===== config.mk =====
export PLATFORM = ihp-sg13g2
export DESIGN_NAME = traffic_light_sequencer
export DESIGN_NICKNAME = d
export VERILOG_FILES = /design/src/rtl/traffic_light_sequencer.sv
export SDC_FILE = /design/constraint.sdc
export NUM_CORES = 1
export LEC_CHECK = 0
export BUFFER_PORTS_ARGS = -buffer_cell sg13g2_buf_2
export CORE_UTILIZATION = 50
export DETAILED_ROUTE_END_ITERATION = 6
export PLACE_DENSITY = 0.78
export SYNTH_ARGS = -nofsm -noshare
export SYNTH_HDL_FRONTEND = slang
export SYNTH_SLANG_ARGS = --single-unit
export TNS_END_PERCENT = 30

===== constraint.sdc =====
create_clock -name clk -period 2.2 [get_ports clk]
set_clock_uncertainty 0.15 [all_clocks]
set_input_delay 0.33 -clock clk [delete_from_list [all_inputs] [get_ports clk]]
set_output_delay 0.33 -clock clk [all_outputs]
set_load 0.05 [all_outputs]

===== src/rtl/traffic_light_sequencer.sv =====
// Highway/farm-road traffic light controller that sequences a 4-bit interval timer.
// Night flashing mode is compiled in when NIGHT_FLASH_EN is defined.
module traffic_light_sequencer #(
    parameter logic [3:0] T_BASE_DEF = 4'd6,
    parameter logic [3:0] T_EXT_DEF  = 4'd3,
    parameter logic [3:0] T_YEL_DEF  = 4'd2
) (
    input  logic       clk,
    input  logic       Reset,
    input  logic       sensor,
    input  logic       walk_btn,
`ifdef NIGHT_FLASH_EN
    input  logic       night,
`endif
    input  logic       expired,
    input  logic       prog_sync,
    input  logic [1:0] time_sel,
    input  logic [3:0] time_value,
    output logic [3:0] interval,
    output logic       start_timer,
    output logic [2:0] main_lights,
    output logic [2:0] side_lights,
    output logic       walk_lamp
);

    localparam int unsigned TW = 4;
    localparam int unsigned LW = 7;

    // Lamp bundles packed as {main RYG, side RYG, walk}
    localparam logic [LW-1:0] L_MAIN_GRN = 7'b001_100_0;
    localparam logic [LW-1:0] L_MAIN_YEL = 7'b010_100_0;
    localparam logic [LW-1:0] L_WALK     = 7'b100_100_1;
    localparam logic [LW-1:0] L_SIDE_GRN = 7'b100_001_0;
    localparam logic [LW-1:0] L_SIDE_YEL = 7'b100_010_0;
    localparam logic [LW-1:0] L_ALL_RED  = 7'b100_100_0;
`ifdef NIGHT_FLASH_EN
    localparam logic [LW-1:0] L_FLASH_ON  = 7'b010_100_0;
    localparam logic [LW-1:0] L_FLASH_OFF = 7'b000_000_0;
`endif

`ifdef NIGHT_FLASH_EN
    typedef enum logic [2:0] {
        MAIN_GRN, MAIN_GRN2, MAIN_YEL, WALK, SIDE_GRN, SIDE_YEL, FLASH
    } state_t;
`else
    typedef enum logic [2:0] {
        MAIN_GRN, MAIN_GRN2, MAIN_YEL, WALK, SIDE_GRN, SIDE_YEL
    } state_t;
`endif

    state_t         state;
    logic [TW-1:0]  t_base;
    logic [TW-1:0]  t_ext;
    logic [TW-1:0]  t_yel;
    logic           walk_req;
    logic           expired_q;
    logic           boot_pend;
`ifdef NIGHT_FLASH_EN
    logic           flash_lit;
`endif

    logic           exp_evt;
    logic           prog_wr;
    logic [TW-1:0]  wr_val;

    // Rising edge of expiry, masked while the timer is being (re)started
    assign exp_evt = expired & ~expired_q & ~start_timer;
    assign prog_wr = prog_sync & (time_sel != 2'b11);
    assign wr_val  = (time_value == '0) ? TW'(1) : time_value;

    function automatic state_t seq_next(input state_t s, input logic wreq);
        case (s)
            MAIN_GRN:  seq_next = MAIN_GRN2;
            MAIN_GRN2: seq_next = MAIN_YEL;
            MAIN_YEL:  seq_next = wreq ? WALK : SIDE_GRN;
            WALK:      seq_next = SIDE_GRN;
            SIDE_GRN:  seq_next = SIDE_YEL;
            default:   seq_next = MAIN_GRN;
        endcase
    endfunction

    function automatic logic [TW-1:0] seq_interval(input state_t s, input logic sens,
                                                   input logic [TW-1:0] tb,
                                                   input logic [TW-1:0] te,
                                                   input logic [TW-1:0] ty);
        case (s)
            MAIN_GRN:            seq_interval = tb;
            MAIN_GRN2, SIDE_GRN: seq_interval = sens ? te : tb;
            MAIN_YEL, SIDE_YEL:  seq_interval = ty;
            WALK:                seq_interval = te;
            default:             seq_interval = TW'(1);
        endcase
    endfunction

    function automatic logic [LW-1:0] seq_lamps(input state_t s);
        case (s)
            MAIN_GRN, MAIN_GRN2: seq_lamps = L_MAIN_GRN;
            MAIN_YEL:            seq_lamps = L_MAIN_YEL;
            WALK:                seq_lamps = L_WALK;
            SIDE_GRN:            seq_lamps = L_SIDE_GRN;
            SIDE_YEL:            seq_lamps = L_SIDE_YEL;
            default:             seq_lamps = L_ALL_RED;
        endcase
    endfunction

    // State, interval registers and all outputs
    always_ff @(posedge clk) begin
        if (Reset) begin
            state       <= MAIN_GRN;
            t_base      <= T_BASE_DEF;
            t_ext       <= T_EXT_DEF;
            t_yel       <= T_YEL_DEF;
            walk_req    <= 1'b0;
            expired_q   <= 1'b0;
            boot_pend   <= 1'b1;
            interval    <= T_BASE_DEF;
            start_timer <= 1'b0;
            {main_lights, side_lights, walk_lamp} <= L_MAIN_GRN;
`ifdef NIGHT_FLASH_EN
            flash_lit   <= 1'b0;
`endif
        end else begin
            expired_q   <= expired;
            start_timer <= 1'b0;
            if (walk_btn && (state != WALK)) begin
                walk_req <= 1'b1;
            end

            if (prog_wr) begin
                // A valid write restarts the cycle from MAIN_GRN with the new values
                case (time_sel)
                    2'b00:   t_base <= wr_val;
                    2'b01:   t_ext  <= wr_val;
                    default: t_yel  <= wr_val;
                endcase
                state       <= MAIN_GRN;
                interval    <= (time_sel == 2'b00) ? wr_val : t_base;
                start_timer <= 1'b1;
                boot_pend   <= 1'b0;
                {main_lights, side_lights, walk_lamp} <= L_MAIN_GRN;
            end else if (boot_pend) begin
                boot_pend   <= 1'b0;
                interval    <= t_base;
                start_timer <= 1'b1;
            end else if (exp_evt) begin
                start_timer <= 1'b1;
`ifdef NIGHT_FLASH_EN
                if (night) begin
                    state    <= FLASH;
                    interval <= TW'(1);
                    if ((state == FLASH) && flash_lit) begin
                        flash_lit <= 1'b0;
                        {main_lights, side_lights, walk_lamp} <= L_FLASH_OFF;
                    end else begin
                        flash_lit <= 1'b1;
                        {main_lights, side_lights, walk_lamp} <= L_FLASH_ON;
                    end
                end else
`endif
                begin
                    state    <= seq_next(state, walk_req);
                    interval <= seq_interval(seq_next(state, walk_req), sensor,
                                             t_base, t_ext, t_yel);
                    {main_lights, side_lights, walk_lamp} <= seq_lamps(seq_next(state, walk_req));
                    if (seq_next(state, walk_req) == WALK) begin
                        walk_req <= 1'b0;
                    end
                end
            end
        end
    end

endmodule


==> summary.txt, run 1 <==
Total Wirelength - 4860 um
DRT antenna net count - 0
Largest net degree at the start of global routing - 9
Min Tclk post-route - 1.31 ns
Area leader, netlist - dfrbpq_1
CTS tree - done
CORE AREA - 5450 sq um
CTS H-tree lvls - 3
Largest family of logic cells by synthesized area - simple AND/OR/NAND/NOR gates
R2R setup slack - 0.89 ns
Via count - 1325
Grt ovf - 0
Status - complete, no violations
Synthesized area - 2920 sq um
Synth area leaders - dfrbpq_1, a21oi_1, nand2_1
Period utilisation layout - 59.8%
Max-slew headroom - 89.2%
Worst skew pair latency - 0.22 ns
Total CTS buffers - 9
Cts hold-fix bufs - 0
# rows - 19
Starting Density - 53.5%
TritonCTS Sinks - 30
Tightest Pin Transition - 0.271 ns
GP Congestion - 0.492
Layout Nets - 253
Highest Clock Rate - 760 MHz
Share of post-route cells with drive strength above 1 - 15.4%
Dpl hpwl - 3790 um
Die Height - 111 um
Post-synth top area share - 50.4%
Cell Chain, Critical Path - buf_1 -> nand2b_1 -> a21oi_1 -> o21ai_1 -> nand2b_1 -> a221oi_1
RSZ-0062 raised after global routing - false
Syn_area_per_cell - 16.2 sq um
Min-Delay Path Class - in -> reg
Avg WL per Cell - 20.2 um
Via density - 5.50
Post-synthesis simple-gate area fraction - 23.3%
Initial antenna violation count - 0
Final Slew Violations - 0
Filler cells - 304
Critical Path Most Common Cell - nand2b_1
Setup CP Type - reg -> reg
Worst-path fanout max - 8
P_leak - 0.140 uW
Sequential cell area fraction in the yosys report - 50.4%
Fin. Hold Viols - 0
Tapcells - 0
Worst path slowest cell - dfrbpq_1
N_diodes - 0
Maxcap violations - 0
Reg clk slew, reported paths - 0.04 ns
Post-CTS setup buffer count - 0
Die W - 111 um
Peak supply drop - 0.00224 V
Family with the most delay on the worst path - compound AO/OA/AOI/OAI gates
Post-cts sizing count - 0
Post-synthesis compound-gate area fraction - 15.9%
Initial DRC Count - 85
Post-synthesis register bit count - 30
Final Setup Violations - 0
Root Buffer - buf_4
Mux share of post-synthesis cell area - 1.87%
# DRC - 0
Distinct cells, synth - 29
First-pass GRT wire length - 8060 um
Drt first pass iters - 4
CP Buf/Inv Count - 1
Max-fanout violation count - 0
Power per cell area - 333 nW/um^2
XOR/XNOR share of the synthesized area - 1.49%
Max stage delay on crit path - 0.25 ns
Area Overhead vs Synth - 16.4%
Worst-case clock buffer depth - 2
Worst EP required - 2.13 ns
Yosys warns - 1
Total die area - 12400 sq um
Syn Inst Count - 180
WP data arrival - 1.25 ns
IO Pins - 24
Total GRT Usage - 6.08%
Worst slack on hold paths - 0.115 ns
Critical Path End Type - flop
Crit path launch type - flop
Number of global-route vias before repair - 1391
Setup TNS - 0 ns
Port buffer count - 23
[cell usage after synthesis]
cell,n
xnor2_1,1
a21oi_2,2
buf_4,2
or2_1,6
xor2_1,2
mux2_1,3
tiehi,1
nor2b_1,7
and2_1,3
nand2_1,21
nor2b_2,1
dfrbpq_1,30
nor4_2,1
nor3_1,6
buf_8,3
buf_1,2
a21o_1,5
a22oi_1,4
nand4_1,1
nand3b_1,5
buf_2,2
a221oi_1,5
inv_1,11
nor2_1,15
a21oi_1,19
inv_2,1
nand3_1,4
nand2b_1,8
o21ai_1,9
[report_power, final]
group	total (uW)	internal, uW	switching [uW]
logic	101	36.5	64.5
clock network	280	152	128
registers	751	742	8.31
total	1130	931	201
[area by class of cell]
class / instances / area, sq um / area share (%)
clock buffers: 9 / 131 / 3.85
clock inverters: 2 / 10.9 / 0.321
inverters: 12 / 67.1 / 1.98
multi-input cells: 128 / 1240 / 36.5
flip-flops and latches: 30 / 1470 / 43.3
tie cells: 30 / 218 / 6.41
repair buffers: 30 / 259 / 7.64
[worst reg2reg max path, stage delays in order, from the launching register on]
cell	delay, ns
dfrbpq_1	0.25
buf_1	0.14
nand2b_1	0.10
a21oi_1	0.10
o21ai_1	0.19
nand2b_1	0.10
a221oi_1	0.15
[through the flow]
| step | std cells | instance area, sq um | setup slack (ns) | power [uW] | util [%] |
|---|---|---|---|---|---|
| global placement | 230 | 3250 | 0.793 | 857 | 59.7 |
| global route | 241 | 3390 | 0.770 | 1180 | 62.3 |
| CTS | 241 | 3390 | 0.891 | 1140 | 62.3 |
| finish | 241 | 3390 | 0.885 | 1130 | 62.3 |
| floorplan | 209 | 3130 | 0.998 | 830 | - |
| detailed placement | 230 | 3250 | 0.745 | 858 | 59.7 |
[worst paths after layout]
| check | startpoint | cells after the start | end |
|---|---|---|---|
| setup / recovery | state[1] | 6 | interval[0] |
| setup reg to reg | state[1] | 6 | interval[0] |
| hold / removal | expired | 2 | expired_q |
| hold reg to reg | t_base[1] | 2 | t_base[1] |
[per-layer routing]
metal / vias to the layer above / track usage (%) / part of all wire (%) / wire length [um]
Metal5: - / 0 / 0 / 0
Metal4: 0 / 0 / 2.3 / 114
Metal3: 29 / 9.88 / 48 / 2320
Metal2: 572 / 15.1 / 50 / 2430
Metal1: 724 / - / - / -
[kinds of logic (layout without fill, tap and decap cells)]
logic type | count (synthesis) | count (layout)
compound gates | 44 | 44
xor+xnor | 3 | 3
simple gates | 78 | 78
buf+inv | 21 | 53
flops | 30 | 30
mux | 3 | 3
other cells | 1 | 30
[placed cells by master (no fill, tap or decap)]
cell	n
dfrbpq_1	30
tiehi	30
buf_2	23
nand2_1	21
a21oi_1	19
nor2_1	15
inv_1	13
o21ai_1	9
buf_4	9
nand2b_1	8
nor2b_1	7
buf_1	7
nor3_1	6
or2_1	6
a21o_1	5
a221oi_1	5
nand3b_1	5
a22oi_1	4
nand3_1	4
and2_1	3
mux2_1	3
a21oi_2	2
xor2_1	2
inv_2	1
nor4_2	1
nor2b_2	1
xnor2_1	1
nand4_1	1
[registers in the layout, summed over array words and instances (netlist names), 3 cells and up]
name	cells
t_ext	4
side_lights	3
main_lights	3
state	3
t_base	4
interval	4
t_yel	4
Note: power is estimated with default switching activity, not from simulation.
==> run 2, diff against run 1 <==
Settings changed: PLACE_DENSITY 0.78 to 0.81.
Clock period 2.2 ns to 1.2 ns, I/O delays scaled along.
==> summary.txt, run 2 (synthesis gave the netlist of run 1 again) <==
CTS tree - done
DP Area - 3340 sq um (+2.6%)
GP Congestion - 0.487 (-1.0%)
Final Non-Filler Cells - 260 (+7.9%)
P_leak - 0.130 uW (-7.4%)
Worst-path fanout max - 3 (-5)
Period utilisation layout - 99.1% (+39 points)
Design Area, Final - 3590 sq um (+5.7%)
Worst-case clock buffer depth - 2 (unchanged)
Sw Pwr - 371 uW (+85%)
FF+latch area - 1480 sq um (+0.37%)
Hold path cells - 3 (+1)
CORE AREA - 5450 sq um (unchanged)
Worst EP required - 1.13 ns (-1.00 ns)
Crit path launch type - flop
Initial antenna violation count - 0 (unchanged)
Worst slack on hold paths - 0.0270 ns (-0.0880 ns)
Highest Clock Rate - 841 MHz (+11%)
Grt ovf - 0 (unchanged)
Avg WL per Cell - 19.9 um (-1.6%)
Clk pwr share - 24.4% (-0.3 points)
Power per cell area - 583 nW/um^2 (+75%)
Starting Density - 53.5% (unchanged)
Via count - 1381 (+4.2%)
Int Pwr - 1720 uW (+85%)
Final Slew Violations - 0 (unchanged)
Metal3 Wirelength - 2380 um (+2.9%)
N_diodes - 0 (unchanged)
Total GRT Usage - 6.29% (+0.21 points)
Peak supply drop - 0.0100 V (+350%)
Filler cells - 299 (-1.6%)
Layout Nets - 272 (+7.5%)
Initial DRC Count - 88 (+3.5%)
Metal4 wire length - 146 um (+28%)
Setup CP Type - reg -> reg
Die W - 111 um (unchanged)
Multi-input gate area - 1260 sq um (+1.3%)
Largest net degree at the start of global routing - 9 (unchanged)
Port buffer count - 23 (unchanged)
Most frequent cells in the layout - tiehi, dfrbpq_1, buf_2
Total die area - 12400 sq um (unchanged)
Min-Delay Path Class - in -> reg
Flop pwr share - 65.8% (-0.5 points)
Gate power share - 9.8% (+0.9 points)
First-pass GRT wire length - 8290 um (+2.8%)
Dpl hpwl - 3990 um (+5.4%)
Commonest non-fill, non-tap cell in the layout - tiehi
Hold path start - walk_btn
R2R Path End - interval[0]
Share of post-route cells with drive strength above 1 - 18.1% (+2.7 points)
Number of global-route vias before repair - 1480 (+6.4%)
CTS H-tree lvls - 3 (unchanged)
R2R Path Start - walk_req
Drt first pass iters - 4 (unchanged)
Reg clk slew, reported paths - 0.04 ns (about the same)
WHS Endpoint - walk_req
IO Pins - 24 (unchanged)
RSZ-0062 raised after global routing - true
DRT antenna net count - 0 (unchanged)
Cells on worst reg2reg path - 5 (-1)
Fin. Hold Viols - 0 (unchanged)
# DRC - 0 (unchanged)
Root Buffer - buf_4
Via density - 5.31 (-3.4%)
Critical Path End Type - flop
R2R setup slack - 0.01 ns (-0.87 ns)
Metal2 wire length - 2640 um (+8.3%)
Placed Instances - 241 (+4.8%)
Tightest Pin Transition - 0.217 ns (-0.0538 ns)
Max-fanout violation count - 0 (unchanged)
Die Height - 111 um (unchanged)
WP data arrival - 1.12 ns (-0.13 ns)
Min Tclk post-route - 1.19 ns (-0.126 ns)
Total Wirelength - 5160 um (+6.2%)
Status - complete, no violations
Maxcap violations - 0 (unchanged)
Worst skew pair latency - 0.22 ns (about the same)
Sw Share - 17.8% (about the same)
Max-slew headroom - 91.4% (+2.1 points)
Tapcells - 0 (unchanged)
Total CTS buffers - 9 (unchanged)
Final Setup Violations - 0 (unchanged)
TritonCTS Sinks - 30 (unchanged)
Area Overhead vs Synth - 23.1%
# rows - 19 (unchanged)
-- run 2: stage by stage --
stage                     total power [uW]  util [%]  setup TNS, ns  setup slack [ns]
after detailed placement              1580      61.3              0           0.00200
after global routing                  2190      65.9         -0.144           -0.0712
after CTS                             2110      64.8              0           0.00848
after global placement                1580      61.3        -0.0113           -0.0113
final                                 2090      65.9              0            0.0109
after floorplan                       1520         -              0            0.0458
-- run 2: critical path, cell delays in order, from the launching register on --
cell and delay [ns]:
dfrbpq_1 0.20, a21o_1 0.12, a22oi_1 0.09, nor4_2 0.19, a221oi_1 0.12, a221oi_1 0.16
-- run 2: worst max-delay path by stage --
stage / startpoint / end / slack, ns
after floorplan: start_timer / interval[3] / 0.05
after global placement: expired / side_lights[2] / -0.01
after detailed placement: expired / side_lights[2] / 0.002
after CTS: state[1] / interval[0] / 0.008
after global routing: walk_req / interval[0] / -0.07
final: walk_req / interval[0] / 0.01
-- run 2: final cells by class --
type | instances | share of cell area, %
Tie cell | 30 | 6.07
Timing Repair Buffer | 49 | 12.0
Multi-Input combinational cell | 128 | 35.0
Inverter | 12 | 1.92
Clock inverter | 2 | 0.303
Sequential cell | 30 | 41.1
Clock buffer | 9 | 3.64
-- run 2: what timing repair did --
action                     in CTS  in global routing
resized for setup               0                  7
hold buffers                    3                  0
setup buffers                   0                  5
setup endpoints to repair       1                  8
pin swaps                       1                  5
hold endpoints to repair        5                  0
-- run 2: power groups by stage --
stage	registers, uW	clock network (uW)	logic (uW)
after floorplan	1410	0	113
after global placement	1390	0	190
after detailed placement	1390	0	192
after CTS	1380	533	199
after global routing	1380	585	227
final	1380	511	204
-- run 2: metal layers --
metal   up-vias  track usage, %  part of all wire, %
Metal5        -               0                    0
Metal4        0               0                  2.8
Metal3       28            10.8                   46
Metal2      590            14.8                   51
Metal1      763               -                    -
==> run 3, diff against run 2 <==
Settings changed: BUFFER_PORTS_ARGS -buffer_cell sg13g2_buf_2 to default, DONT_BUFFER_PORTS from default to 1, PLACE_DENSITY 0.81 to 0.74.
Clock period 1.2 ns to 1.5 ns, I/O delays scaled along.
==> summary.txt, run 3 (synthesis gave the netlist of run 1 again) <==
Worst skew pair latency - 0.22 ns (about the same)
Dpl hpwl - 3830 um (-3.9%)
Tightest Pin Transition - 0.255 ns (+0.0386 ns)
WP data arrival - 1.23 ns (+0.11 ns)
Total CTS buffers - 9 (unchanged)
TritonCTS Sinks - 30 (unchanged)
Worst EP required - 1.43 ns (+0.30 ns)
Max-fanout violation count - 0 (unchanged)
Setup TNS - 0 ns (unchanged)
Die W - 111 um (unchanged)
Flop pwr share - 68.2% (+2.4 points)
Reg clk slew, reported paths - 0.03 ns (about the same)
Highest Clock Rate - 767 MHz (-8.8%)
Min-Delay Path Class - in -> reg
Total GRT Usage - 6.15% (-0.13 points)
Total die area - 12400 sq um (unchanged)
DRT antenna net count - 0 (unchanged)
Max-slew headroom - 89.8% (-1.5 points)
Crit path launch type - flop
Initial antenna violation count - 0 (unchanged)
Initial DRC Count - 119 (+35%)
Share of post-route cells with drive strength above 1 - 6.22% (-12 points)
N_diodes - 0 (unchanged)
Peak supply drop - 0.00430 V (-57%)
Setup CP Type - reg -> reg
Layout Nets - 237 (-13%)
Fin. Hold Viols - 0 (unchanged)
First-pass GRT wire length - 8170 um (-1.4%)
Critical Path End Type - flop
Largest net degree at the start of global routing - 17 (+8)
Worst-case clock buffer depth - 2 (unchanged)
Sw Share - 17.1% (-0.61 points)
Clk pwr share - 24.5% (about the same)
Grt ovf - 0 (unchanged)
Via density - 5.78 (+8.9%)
Final Slew Violations - 0 (unchanged)
CORE AREA - 5450 sq um (unchanged)
# DRC - 0 (unchanged)
Drt first pass iters - 4 (unchanged)
Number of global-route vias before repair - 1316 (-11%)
RSZ-0062 raised after global routing - false
Period utilisation layout - 87.0% (-12 points)
Critical Path Most Common Cell - nand2b_1
GP Congestion - 0.505 (+3.7%)
Status - complete, no violations
CTS tree - done
Power per cell area - 499 nW/um^2 (-14%)
Layout Utilization - 60.4% (-5.5 points)
Int Pwr - 1360 uW (-21%)
Root Buffer - buf_4
Post-CTS setup buffer count - 0 (unchanged)
Max stage delay on crit path - 0.21 ns (about the same)
P_leak - 0.149 uW (+15%)
Sw Pwr - 281 uW (-24%)
R2R setup slack - 0.20 ns (+0.18 ns)
CTS H-tree lvls - 3 (unchanged)
Cell Chain, Critical Path - buf_1 -> nand2b_1 -> a21oi_1 -> o21ai_1 -> nand2b_1 -> a221oi_1
Avg WL per Cell - 22.9 um (+15%)
IO Pins - 24 (unchanged)
Die Height - 111 um (unchanged)
Worst-path fanout max - 8 (+5)
Port buffer count - 0 (-100%)
Final Setup Violations - 0 (unchanged)
Most frequent cells in the layout - dfrbpq_1, tiehi, nand2_1
Via count - 1301 (-5.8%)
Maxcap violations - 0 (unchanged)
Min Tclk post-route - 1.30 ns (+0.115 ns)
# rows - 19 (unchanged)
Gate power share - 7.3% (-2.5 points)
Tapcells - 0 (unchanged)
Total Wirelength - 5150 um (-0.35%)
Area Overhead vs Synth - 12.9%
Starting Density - 53.5% (unchanged)
Worst path slowest cell - dfrbpq_1
[run 3: final timing paths]
kind	startpoint	endpoint	depth (start not counted)
worst max-delay path	state[1]	interval[0]	6
worst min-delay path	Reset	interval[2]	2
worst max register to register	state[1]	interval[0]	6
worst min register to register	t_base[1]	t_base[1]	2
[run 3: worst max-delay path, delay by kind of cell (launching register included)]
family,cells,cell delay (ns)
buf+inv,1,0.16
flops,1,0.21
simple gates,2,0.21
compound gates,3,0.43
[run 3: layout make-up]
type	instances	area, sq um
sequential	30	1470
timing repair buffer	14	156
inverter	12	67.1
fill	294	2160
tie	30	218
clock buffer	9	131
clock inverter	2	10.9
multi-input combinational	128	1240
[run 3: power groups by stage]
stage               combinational (uW)  sequential (uW)  clock (uW)
floorplan                         90.0             1130           0
global placement                  97.4             1130           0
detailed placement                 100             1130           0
CTS                                115             1120         416
global route                       133             1120         458
finish                             119             1120         403
[run 3: stage by stage]
stage               worst slack, ns  instance area, sq um  cells  total power, uW  hold slack, ns
floorplan                     0.346                  3130    209             1220           0.107
global placement              0.272                  3040    206             1230           0.112
detailed placement            0.235                  3040    206             1230           0.112
CTS                           0.218                  3280    223             1650          0.0136
global route                  0.115                  3290    225             1710         0.00530
finish                        0.196                  3290    225             1640          0.0183
[run 3: what timing repair did]
item | 4_1_cts | 5_1_grt
resized for setup | 0 | 0
endpoints found under the setup margin | 0 | 0
endpoints found under the hold margin | 16 | 0
hold buffers | 6 | 0
[run 3: routing by layer]
| metal | global-route usage (%) | vias to the layer above | wire, um |
|---|---|---|---|
| Metal1 | - | 694 | - |
| Metal2 | 14.3 | 579 | 2570 |
| Metal3 | 10.6 | 28 | 2430 |
| Metal4 | 0.194 | 0 | 142 |
| Metal5 | 0 | - | 0 |
